### config.mk
export PLATFORM = asap7
export DESIGN_NAME = variable_filling_shift_reg
export DESIGN_NICKNAME = d
export VERILOG_FILES = /design/src/rtl/mapper_pkg.sv /design/src/rtl/bit_aligner.sv /design/src/rtl/variable_filling_shift_reg.sv
export SDC_FILE = /design/constraint.sdc
export NUM_CORES = 1
export LEC_CHECK = 0
export ABC_AREA = 1
export BUFFER_PORTS_ARGS = -buffer_cell BUFx2_ASAP7_75t_R
export CAP_MARGIN = 15
export CORE_MARGIN = 1
export CORE_UTILIZATION = 50
export CORNER = TC
export DETAILED_ROUTE_END_ITERATION = 16
export PLACE_DENSITY = 0.78
export SLEW_MARGIN = 20
export SYNTH_ARGS = -nofsm -noshare
export SYNTH_HDL_FRONTEND = slang
export SYNTH_SLANG_ARGS = --single-unit
### constraint.sdc
# times in ps, capacitances in fF
create_clock -name clk -period 525 [get_ports clk]
set_input_delay 52.5 -clock clk [delete_from_list [all_inputs] [get_ports clk]]
set_output_delay 52.5 -clock clk [all_outputs]
set_load 1 [all_outputs]
### src/rtl/mapper_pkg.sv
// Shared defaults for the mapper datapath: window width, FIFO word width and
// the bit-buffer sizing rule used by variable_filling_shift_reg.
package mapper_pkg;

   localparam int DEFAULT_MAPPER_PARALLELISM = 8;
   localparam int DEFAULT_IN_WIDTH           = 8;

   // One word may land while up to MAPPER_PARALLELISM-1 bits are still buffered.
   function automatic int calc_buf_w(input int parallelism, input int in_width);
      return parallelism - 1 + in_width;
   endfunction

endpackage

### src/rtl/bit_aligner.sv
// Combinational core of the bit buffer: drops the oldest 'shift' bits, then
// ORs an incoming word in at bit position ins_pos.
module bit_aligner
   import mapper_pkg::*;
#(
   parameter  int MAPPER_PARALLELISM = DEFAULT_MAPPER_PARALLELISM,
   parameter  int IN_WIDTH           = DEFAULT_IN_WIDTH,
   localparam int BUF_W              = calc_buf_w(MAPPER_PARALLELISM, IN_WIDTH),
   localparam int OCC_W              = $clog2(BUF_W + 1),
   localparam int CW                 = $clog2(MAPPER_PARALLELISM + 1)
) (
   input  logic [BUF_W-1:0]    buf_in,
   input  logic [CW-1:0]       shift,
   input  logic                ins_en,
   input  logic [OCC_W-1:0]    ins_pos,
   input  logic [IN_WIDTH-1:0] ins_data,
   output logic [BUF_W-1:0]    buf_out
);

   logic [BUF_W-1:0] shifted;
   logic [BUF_W-1:0] ins_word;

   // Bits above the occupancy are always zero, so a plain OR performs the append.
   always_comb begin
      shifted  = buf_in >> shift;
      ins_word = '0;
      if (ins_en) begin
         ins_word = BUF_W'(ins_data) << ins_pos;
      end
      buf_out = shifted | ins_word;
   end

endmodule

### src/rtl/variable_filling_shift_reg.sv
// Bit-level FIFO refilled from a word FIFO; b shows the oldest MAPPER_PARALLELISM bits.
// Define VFSR_FLUSH_EN to add a synchronous flush input.
module variable_filling_shift_reg
   import mapper_pkg::*;
#(
   parameter  int MAPPER_PARALLELISM = DEFAULT_MAPPER_PARALLELISM,
   parameter  int IN_WIDTH           = DEFAULT_IN_WIDTH,
   localparam int BUF_W              = calc_buf_w(MAPPER_PARALLELISM, IN_WIDTH),
   localparam int OCC_W              = $clog2(BUF_W + 1),
   localparam int CW                 = $clog2(MAPPER_PARALLELISM + 1)
) (
   input  logic                          clk,
   input  logic                          reset,
   input  logic [IN_WIDTH-1:0]           fifo_data,
   input  logic                          fifo_empty,
   output logic                          data_in_fifo_rd_req,
   input  logic [CW-1:0]                 c,
   input  logic                          consume,
`ifdef VFSR_FLUSH_EN
   input  logic                          flush,
`endif
   output logic [MAPPER_PARALLELISM-1:0] b,
   output logic                          b_valid,
   output logic [OCC_W-1:0]              occupancy
);

   localparam logic [OCC_W-1:0] P_OCC  = OCC_W'(MAPPER_PARALLELISM);
   localparam logic [OCC_W-1:0] IN_OCC = OCC_W'(IN_WIDTH);
   localparam logic [CW-1:0]    P_CW   = CW'(MAPPER_PARALLELISM);

   logic [BUF_W-1:0] buf_q, buf_d, aligned;
   logic [OCC_W-1:0] occ_q, occ_d, occ_after;
   logic [OCC_W-1:0] inflight_q, inflight_d;
   logic             arrive_q, arrive_d;
   logic             b_valid_q, b_valid_d;
   logic             accept;
   logic [CW-1:0]    c_clamp, c_eff;
   logic [31:0]      projected;
   logic             rd_req;
   logic             flush_i;

`ifdef VFSR_FLUSH_EN
   assign flush_i = flush;
`else
   assign flush_i = 1'b0;
`endif

   bit_aligner #(
      .MAPPER_PARALLELISM (MAPPER_PARALLELISM),
      .IN_WIDTH           (IN_WIDTH)
   ) u_bit_aligner (
      .buf_in   (buf_q),
      .shift    (c_eff),
      .ins_en   (arrive_q),
      .ins_pos  (occ_after),
      .ins_data (fifo_data),
      .buf_out  (aligned)
   );

   // Consume first, then append; reads are sized against what is already in flight.
   always_comb begin
      accept     = consume & b_valid_q;
      c_clamp    = (c > P_CW) ? P_CW : c;
      c_eff      = accept ? c_clamp : '0;
      occ_after  = occ_q - OCC_W'(c_eff);
      projected  = 32'(occ_after) + 32'(IN_WIDTH) * 32'(inflight_q);
      rd_req     = reset & ~fifo_empty & ~flush_i & (projected < 32'(MAPPER_PARALLELISM));
      arrive_d   = rd_req;
      inflight_d = inflight_q + OCC_W'(rd_req) - OCC_W'(arrive_q);
      occ_d      = occ_after + (arrive_q ? IN_OCC : '0);
      buf_d      = aligned;
      if (flush_i) begin
         occ_d = '0;
         buf_d = '0;
      end
      b_valid_d  = (occ_d >= P_OCC);
   end

   always_ff @(posedge clk or negedge reset) begin
      if (!reset) begin
         buf_q      <= '0;
         occ_q      <= '0;
         inflight_q <= '0;
         arrive_q   <= 1'b0;
         b_valid_q  <= 1'b0;
      end else begin
         buf_q      <= buf_d;
         occ_q      <= occ_d;
         inflight_q <= inflight_d;
         arrive_q   <= arrive_d;
         b_valid_q  <= b_valid_d;
      end
   end

   assign data_in_fifo_rd_req = rd_req;
   assign b                   = buf_q[MAPPER_PARALLELISM-1:0];
   assign b_valid             = b_valid_q;
   assign occupancy           = occ_q;

endmodule
* Word level (Yosys, flattened, before mapping)
Cells that the tools add are included.
Word-level totals: register bits 25, latch bits 0, RAM bits 0, ROM bits 0, logic and storage cells 24, memories kept 0
Cells by class: $add $sub $neg 5, multipliers 0, divide/modulo/power cells 0, $lt $le $gt $ge 3, equal/unequal tests 0, shift-type cells 2, mux-type cells 4, bitwise operators 5, reduce and logical (&&, ||, !) cells 0
Operators with widths (count):
- $mux W15 | 1
- $or A15 B15 Y15 | 1
- $shl A8 B4 Y15 | 1
- $shr A15 B4 Y15 | 1
- $mux W4 | 3
- $add A4 B7 Y8 | 1
- $lt A8 B4 Y1 const B | 1
- $add A4 B1 Y4 | 1
- $add A4 B4 Y4 | 1
- $ge A4 B4 Y1 const B | 1
- $gt A4 B4 Y1 const B | 1
- $sub A4 B1 Y4 | 1
- $sub A4 B4 Y4 | 1
- $and A1 B1 Y1 | 3
- $not A1 Y1 | 1

* Logic depth before layout (Yosys ltp)
Gate-level depths: netlist (run 1).
depth after elaboration 9, mapped depth 12, depth with buffers taken out 11

* Modules after synthesis
Synthesis (run 1) repeated with hierarchy kept, for this count alone.
Second synthesis, totals: cells, all modules 330, area total of the unflattened synthesis 40.328 sq um
By module, submodules not included:
- bit_aligner | instances 1, cells an instance 228, area each 24.378 sq um, sequential area each 0.000 sq um
- variable_filling_shift_reg | instances 1, cells an instance 102, area each 15.951 sq um, sequential area each 9.098 sq um

* Least setup slack after synthesis (run 1)
Ideal clock, no wire load.
path type register -> register, start register b_valid_q, in the netlist b_valid, end register buf_q[9], setup time 28.1 ps, arrival 417.7 ps, path slack 79.2 ps, stages on the path, launching flop included 11, clock period less this slack 445.8 ps, path through DFFASRHQNx1 > NOR2x2 > NAND2x1 > BUFx2 > FAx1 > BUFx6f > INVx1 > AO21x1 > NOR2x1 > NAND2x1 > NAND3x1
Between the ends: cells in the longest elaborated chain, start to end 6
RTL lines:
- start: declaration | RTL line variable_filling_shift_reg.sv:35 | logic b_valid_q, b_valid_d;
- start signal: assignment | RTL line variable_filling_shift_reg.sv:91 | b_valid_q <= b_valid_d;
- $and A1 B1 Y1 | RTL line variable_filling_shift_reg.sv:62 | accept = consume & b_valid_q;
- $mux W4 | RTL line variable_filling_shift_reg.sv:64 | c_eff = accept ? c_clamp : '0;
- $sub A4 B4 Y4 | RTL line variable_filling_shift_reg.sv:65 | occ_after = occ_q - OCC_W'(c_eff);
- net occ_after[1] | RTL line variable_filling_shift_reg.sv:32 | logic [OCC_W-1:0] occ_q, occ_d, occ_after;
- $shl A8 B4 Y15 | RTL line bit_aligner.sv:28 | ins_word = BUF_W'(ins_data) << ins_pos;
- $mux W15 | RTL line bit_aligner.sv:27 | if (ins_en) begin
- $or A15 B15 Y15 | RTL line bit_aligner.sv:30 | buf_out = shifted | ins_word;
- net aligned[9] | RTL line variable_filling_shift_reg.sv:31 | logic [BUF_W-1:0] buf_q, buf_d, aligned;
- end signal: assignment | RTL line variable_filling_shift_reg.sv:87 | buf_q <= buf_d;
- end: declaration | RTL line variable_filling_shift_reg.sv:31
The timed path passes the listed nets, and every way through them passes these cells.

* Final worst setup path (run 1)
start register b_valid_q, in the netlist b_valid, end register buf_q[14]
Same word-level chain as after synthesis.

==> out/results.ini, run 1 <==
[outcome]
status=finished clean

[timing]
final_min_period_over_clock_period_pct=93.6
fmaxAchievable_mhz=2030
final-hold-violation-count=0
max_slew_margin_vs_limit_pct=58.9
timing_worst_slew_pin_value_ps=132
rsz0062_at_grt=no
final.setup.tns_ps=0
finalSetupViolCount=0
finalCriticalPeriod_ps=492
clock_skew_ps=7.56
slew_viol_final=0

[floorplanning]
initial_core_utilization_pct=51.2
die_footprint_um2=122
die_width_um=11.0
design.core.area_um2=79.9
die_height_um=11.0
row_count=33
i_o_pins=30

[route]
routedWlPerCell_um=1.77
drt_pass1_iterations=3
dr.first_iter.drc_count=60
drc_violations=0
drt-total-wl_um=795
wl_m4_um=64
wl_m2_um=300
ant_nets=0
vias=2995
avgViaCountPerCell=6.67
m3_routed_wl_um=409

[worst_setup_path]
path_class=register to register
worst_ep_required_time_ps=557
path_max_fanout=13
crit_arrival_ps=523
critical_path.startpoint_type=register
setup.worst_path.end_class=register

[place]
routabilityCongestion=0.561
buffer_ports.inserted=29
placement_cell_area_um2=44.0
detailedPlacementHpwl_um=658

[finish]
post_route_cells_drive_above_1_share_pct=19.1
fin_area_um2=44.3
seqCellArea_um2=9.10
num-nets-final=401
antenna-diode-count=0
finalCoreUtilization_pct=55.5
synth_to_final_area_change_pct=8.49
fillers=462
multi_input_area_um2=27.5

[yosys]
synthArstFlopShare_pct=100
post_synth_main_area_contributors=DFFASRHQNx1_ASAP7_75t_R (22%), AOI21x1_ASAP7_75t_R (15%), OAI21x1_ASAP7_75t_R (12%), AO21x1_ASAP7_75t_R (8.1%), NAND2x1_ASAP7_75t_R (7.9%)
yosysWarningCount=1
netlist.area_leader.share_pct=22.3
synth_ff_type=DFFASRHQNx1_ASAP7_75t_R
syn_area_per_cell_um2=0.118
yosysUniqueCellTypes=32
synth_cells=346
post_synth_instance_area_um2=40.9
yosysSeqAreaShare_pct=22.3
yosysTopAreaCell=DFFASRHQNx1_ASAP7_75t_R
ys_ff_latch=24

[global_route]
grt_pass1_vias=2877
grt_use_total_pct=8.23
grt_overflow_total=0
grt_pass1_wl_mm=1.33
grt_start_max_net_pins=26

[power_and_ir_drop]
powerDensity_nw_per_um2=2320
vdd_drop_max_mv=1.01
leakage_nw=37.0

[clocking]
cts-hold-fix-buffers=0
clk-insertion-delay-late_ps=53
cts.clk_slew.worst_paths_ps=49
cts.path.max_buffers=2
postCtsSetupBuffers=0
numClockSinks=24
post_cts_resized=0
cts_max_level=1
cts_tree=built
cts-root-buf=BUFx2_ASAP7_75t_R
cts_buffers=3

[flow_run]
maxCapViolations=0

[worst_hold_path]
hold_path.class=input port to async pin

## metrics by stage
stage	std cells	worst slack [ps]	hold slack, ps	power, mW
floorplan	369	79.2	31.3	0.0731
global placement	445	53.8	73.7	0.0789
detailed placement	445	45.5	74.4	0.0791
CTS	449	40.1	9.41	0.103
global route	449	15.0	8.59	0.106
finish	449	33.4	6.58	0.103
## power breakdown
group          total (mW)  switching, mW  internal, mW  leakage (nW)
sequential         0.0451        0.00127        0.0438          4.46
combinational      0.0325         0.0213        0.0111          32.2
clock              0.0252         0.0184       0.00679         0.281
## worst max-delay path: stages, from the launching register on
cell and delay [ps]:
DFFASRHQNx1_ASAP7_75t_R 90, INVx4_ASAP7_75t_R 16, NAND2x2_ASAP7_75t_R 40, NOR2x2_ASAP7_75t_R 54, NAND2x2_ASAP7_75t_R 41, FAx1_ASAP7_75t_R 63
INVx1_ASAP7_75t_R 62, AND3x1_ASAP7_75t_R 42, AND2x2_ASAP7_75t_R 23, NAND2x1_ASAP7_75t_R 11, NAND3x1_ASAP7_75t_R 21
## kinds of logic after synthesis
family | after synthesis | share of synthesized area (%)
AND/OR/NAND/NOR | 104 | 25.9
AO/OA/AOI/OAI | 141 | 37.4
flip-flops | 24 | 22.3
adder cells (fa/ha/maj) | 1 | 0.500
buffers and inverters | 66 | 10.2
other | 1 | 0.107
XOR/XNOR | 9 | 3.60
## sequential cells by signal (all words and copies together), names as in the netlist
register    count
buf_q          15
inflight_q      4
occupancy       3
arrive_q        1
b_valid         1
## placed cells by master, fill, tap and decap left out
master,count
AOI21x1_ASAP7_75t_R,51
OAI21x1_ASAP7_75t_R,41
INVx1_ASAP7_75t_R,39
AO21x1_ASAP7_75t_R,38
NAND2x1_ASAP7_75t_R,37
BUFx2_ASAP7_75t_R,32
NOR2x1_ASAP7_75t_R,24
DFFASRHQNx1_ASAP7_75t_R,24
TIEHIx1_ASAP7_75t_R,24
NAND3x1_ASAP7_75t_R,9
OA21x2_ASAP7_75t_R,9
XOR2x2_ASAP7_75t_R,7
AND3x1_ASAP7_75t_R,7
OR3x1_ASAP7_75t_R,7
AND2x2_ASAP7_75t_R,6
NOR2x2_ASAP7_75t_R,5
NAND2x2_ASAP7_75t_R,5
INVx3_ASAP7_75t_R,3
NOR3x1_ASAP7_75t_R,3
BUFx3_ASAP7_75t_R,3
INVx2_ASAP7_75t_R,2
INVx4_ASAP7_75t_R,1
XNOR2x1_ASAP7_75t_R,1
AO221x1_ASAP7_75t_R,1
AOI22x1_ASAP7_75t_R,1
AND5x1_ASAP7_75t_R,1
XOR2x1_ASAP7_75t_R,1
FAx1_ASAP7_75t_R,1
## worst paths after layout
kind                       cells past startpoint            end        from  slack [ps]
max in group asynchronous                      1   occupancy[0]       reset         485
setup reg to reg                              10      buf_q[14]     b_valid          33
min in group clk                               4       arrive_q  fifo_empty          27
hold / removal                                 1  inflight_q[3]       reset           7
hold reg to reg                                1      buf_q[11]    arrive_q          78
setup / recovery                              10      buf_q[14]     b_valid          33
## synthesized netlist by cell type (2+ instances only)
library cell and n:
INVx3_ASAP7_75t_R 2, NAND2x2_ASAP7_75t_R 5, AND3x1_ASAP7_75t_R 7, XOR2x2_ASAP7_75t_R 7
OA21x2_ASAP7_75t_R 9, NOR3x1_ASAP7_75t_R 3, AND2x2_ASAP7_75t_R 6, NAND2x1_ASAP7_75t_R 37
AOI21x1_ASAP7_75t_R 51, AO21x1_ASAP7_75t_R 38, NOR2x1_ASAP7_75t_R 24, BUFx2_ASAP7_75t_R 14
BUFx6f_ASAP7_75t_R 2, DFFASRHQNx1_ASAP7_75t_R 24, NOR2x2_ASAP7_75t_R 5, OAI21x1_ASAP7_75t_R 41
BUFx4f_ASAP7_75t_R 3, NAND3x1_ASAP7_75t_R 9, INVx1_ASAP7_75t_R 39, INVx2_ASAP7_75t_R 2
OR3x1_ASAP7_75t_R 7
## cell type report
class                           count  share of cell area [%]
Clock buffer                        3                   0.493
Tie cell                           24                    2.37
Timing Repair Buffer               32                    5.36
Clock inverter                      1                   0.164
Tap cell                           66                    4.34
Multi-Input combinational cell    255                    62.1
Sequential cell                    24                    20.5
Inverter                           44                    4.64
## metal layers
| layer | vias up | global-route usage [%] | share of wire, % |
|---|---|---|---|
| M1 | 1188 | - | - |
| M2 | 1647 | 19.0 | 38 |
| M3 | 142 | 17.4 | 51 |
| M4 | 18 | 1.18 | 8.1 |
| M5 | 0 | 2.08 | 2.5 |
| M6 | 0 | 0 | 0 |
| M7 | - | 0 | 0 |
Power figures use the tool's default switching activity.
==> run 2: changes to the inputs <==
Settings changed: SYNTH_HIERARCHICAL set to 1, SYNTH_MINIMUM_KEEP_SIZE set to 0.
==> run 2 against run 1 <==
Non-clock buffer count is 1 higher. Sequential share of layout area is 0.68 points higher. Die area decreased by 1.1%. Setup slack better by 77 ps. Via count shrank 7.9%. Core utilization up 0.24 points. Global-route usage is 0.90 points lower. Clock power shrank 6%. Area after synthesis decreased by 1.3%. Largest cell class unchanged.
==> out/results.ini, run 2 <==
[clocking]
cts.clk_slew.worst_paths_ps=44  ; -5 ps
cts.path.max_buffers=2  ; unchanged
cts-root-buf=BUFx2_ASAP7_75t_R
postCtsSetupBuffers=0  ; unchanged
clk-insertion-delay-late_ps=51  ; -2 ps
cts_max_level=1  ; unchanged
numClockSinks=24  ; unchanged
cts-hold-fix-buffers=0  ; unchanged
cts_tree=built
cts_buffers=3  ; unchanged
post_cts_resized=0  ; unchanged

[worst_setup_path]
path_class=register to register
worst_ep_required_time_ps=556  ; about the same
setup.worst_path.end_class=register
worstRegToRegCells=11  ; +1
crit_path_max_incr_delay_ps=81  ; -9 ps
crit_arrival_ps=445  ; -78 ps
cp_slowest_cell=DFFASRHQNx1_ASAP7_75t_R
path_max_fanout=14  ; +1
critical_path.cell_chain=NOR2x1 > NAND3x1 > FAx1 > INVx1 > BUFx3 > INVx2 > AND3x1 > NOR2x1 > AOI21x1 > NAND2x1 > NAND3x1
critical_path.startpoint_type=register

[power_and_ir_drop]
powerDensity_nw_per_um2=7710  ; +230%
comb_power_share_pct=71.6  ; +40 points
sw_frac_of_total_pct=52.0  ; +12 points
pwr-share-seq_pct=21.2  ; -23 points
power_frac_clock_pct=7.2  ; -17 points
power_report.internal_total_mw=0.159  ; +160%
leakage_nw=34.5  ; -6.7%
vdd_drop_max_mv=2.10  ; +110%
power_switching_mw=0.172  ; +320%

[yosys]
yosys.cell_count.top_type=OAI21x1_ASAP7_75t_R
post_synth_instance_area_um2=40.3  ; -1.3%
synthArstFlopShare_pct=100  ; unchanged
yosysWarningCount=33  ; +32
yosysUniqueCellTypes=38  ; +19%
yosysSeqAreaShare_pct=22.6  ; +0.29 points
post_synth_main_area_contributors=DFFASRHQNx1_ASAP7_75t_R (23%), OAI21x1_ASAP7_75t_R (16%), AOI21x1_ASAP7_75t_R (12%), NAND2x1_ASAP7_75t_R (7.2%), AND2x2_ASAP7_75t_R (5.4%)
syn_area_per_cell_um2=0.122  ; +3.5%
yosysTopAreaCell=DFFASRHQNx1_ASAP7_75t_R
ys_ff_latch=24  ; unchanged
synth_cells=330  ; -4.6%
synth_ff_type=DFFASRHQNx1_ASAP7_75t_R
post_synth_most_frequent_cells=OAI21x1_ASAP7_75t_R (54), AOI21x1_ASAP7_75t_R (41), NAND2x1_ASAP7_75t_R (33)
netlist.area_leader.share_pct=22.6  ; +0.29 points

[finish]
number_of_flip_flops_in_the_largest_register=15  ; unchanged
most_used_cells_in_the_layout_excluding_fill_and_tap_cells=OAI21x1_ASAP7_75t_R (54), AOI21x1_ASAP7_75t_R (41), NAND2x1_ASAP7_75t_R (33)
synth_to_final_area_change_pct=6.40
max_flop_register=buf_q
antenna-diode-count=0  ; unchanged
num-nets-final=383  ; -4.5%
fin_area_um2=42.9  ; -3.2%
fillers=442  ; -4.3%
finalCoreUtilization_pct=55.7  ; +0.24 points
final_common_cell=OAI21x1_ASAP7_75t_R
post_route_cells_drive_above_1_share_pct=25.5  ; +6.4 points

[outcome]
status=finished clean

[route]
ant_nets=0  ; unchanged
avgViaCountPerCell=6.43  ; -3.6%
drt_pass1_iterations=3  ; unchanged
routedWlPerCell_um=1.61  ; -9.0%
m3_routed_wl_um=360  ; -12%
dr.first_iter.drc_count=40  ; -33%
drc_violations=0  ; unchanged
wl_m2_um=254  ; -15%
vias=2759  ; -7.9%
drt-total-wl_um=691  ; -13%
wl_m4_um=56  ; -13%

[timing]
final_min_period_over_clock_period_pct=79.0  ; -15 points
final-hold-violation-count=0  ; unchanged
final.setup.tns_ps=0  ; unchanged
fmaxAchievable_mhz=2410  ; +19%
final.hold.worst_slack_ps=7.08  ; +0.499 ps
clock_skew_ps=6.38  ; -1.18 ps
timing_worst_slew_pin_value_ps=112  ; -19.3 ps
finalCriticalPeriod_ps=415  ; -77.0 ps
finalSetupViolCount=0  ; unchanged
worst_slack_ps=110  ; +77.0 ps
rsz0062_at_grt=no
max_slew_margin_vs_limit_pct=64.9  ; +6.0 points
slew_viol_final=0  ; unchanged

[flow_run]
maxCapViolations=0  ; unchanged

[global_route]
grt_start_max_net_pins=26  ; unchanged
grt_pass1_vias=2623  ; -8.8%
grt_use_total_pct=7.32  ; -0.90 points
grt_pass1_wl_mm=1.18  ; -11%
grt_overflow_total=0  ; unchanged

[floorplanning]
die_width_um=11.0  ; -0.53%
design.core.area_um2=77.0  ; -3.6%
die_footprint_um2=121  ; -1.1%
initial_core_utilization_pct=52.4  ; +1.2 points
row_count=32  ; -3.0%
i_o_pins=30  ; unchanged
die_height_um=11.0  ; -0.53%

[place]
pre_cts_slack_ps=114  ; +68.7 ps
buffer_ports.inserted=29  ; unchanged
detailedPlacementHpwl_um=581  ; -12%
placement_cell_area_um2=42.6  ; -3.2%
routabilityCongestion=0.597  ; +6.4%

[worst_hold_path]
hold_path.class=input port to async pin

run 2: per-layer routing:
metal  share of wire [%]  vias up  GRT usage, %
M3                    52      119          15.7
M2                    37     1507          16.4
M6                     0        0             0
M4                   8.1       18          1.39
M1                     -     1115             -
M5                   2.7        0          1.89
M7                     0        -             0
run 2: final cells by class:
class | count | area, µm² | area share [%]
multi-input combinational | 239 | 26.1 | 60.8
sequential | 24 | 9.10 | 21.2
timing repair buffer | 33 | 2.46 | 5.74
inverter | 41 | 2.04 | 4.76
tap | 64 | 1.87 | 4.35
tie | 24 | 1.05 | 2.45
clock buffer | 3 | 0.219 | 0.510
clock inverter | 1 | 0.0729 | 0.170
run 2: cells by family (layout without fill, tap and decap cells):
family | count (synthesis) | count (layout) | synth area share [%]
adder cells (fa/ha/maj) | 1 | 1 | 0.506
AO/OA/AOI/OAI | 109 | 109 | 31.0
XOR/XNOR | 9 | 9 | 3.62
other | 1 | 24 | 0.108
AND/OR/NAND/NOR | 120 | 120 | 29.6
buffers and inverters | 66 | 78 | 12.6
flip-flops | 24 | 24 | 22.6
run 2: final timing paths:
kind | startpoint | to | slack [ps]
hold / removal | reset | buf_q[6] | 7
hold reg to reg | inflight_q[1] | inflight_q[1] | 84
max in group asynchronous | reset | buf_q[3] | 485
setup reg to reg | b_valid | buf_q[4] | 110
min in group clk | fifo_empty | arrive_q | 28
setup / recovery | b_valid | buf_q[4] | 110
run 2: power by group through the flow:
stage	Clock, mW	Sequential [mW]	Combinational [mW]
after detailed placement	0	0.0721	0.238
after global routing	0.0255	0.0710	0.250
after CTS	0.0244	0.0703	0.238
after floorplan	0	0.0708	0.223
after global placement	0	0.0719	0.235
final	0.0238	0.0703	0.237
run 2: stage by stage:
stage / std cells / power (mW)
after floorplan: 353 / 0.293
after global placement: 425 / 0.307
after detailed placement: 425 / 0.310
after CTS: 429 / 0.333
after global routing: 429 / 0.347
final: 429 / 0.331
run 2: worst max-delay path, delay by kind of cell, from the launching register on:
family / cells / cell delay, ps
DFF: 1 / 81
AOI/OAI and AO/OA: 1 / 21
buffers and inverters: 3 / 83
and+or+nand+nor: 6 / 150
adders and majority gates: 1 / 53
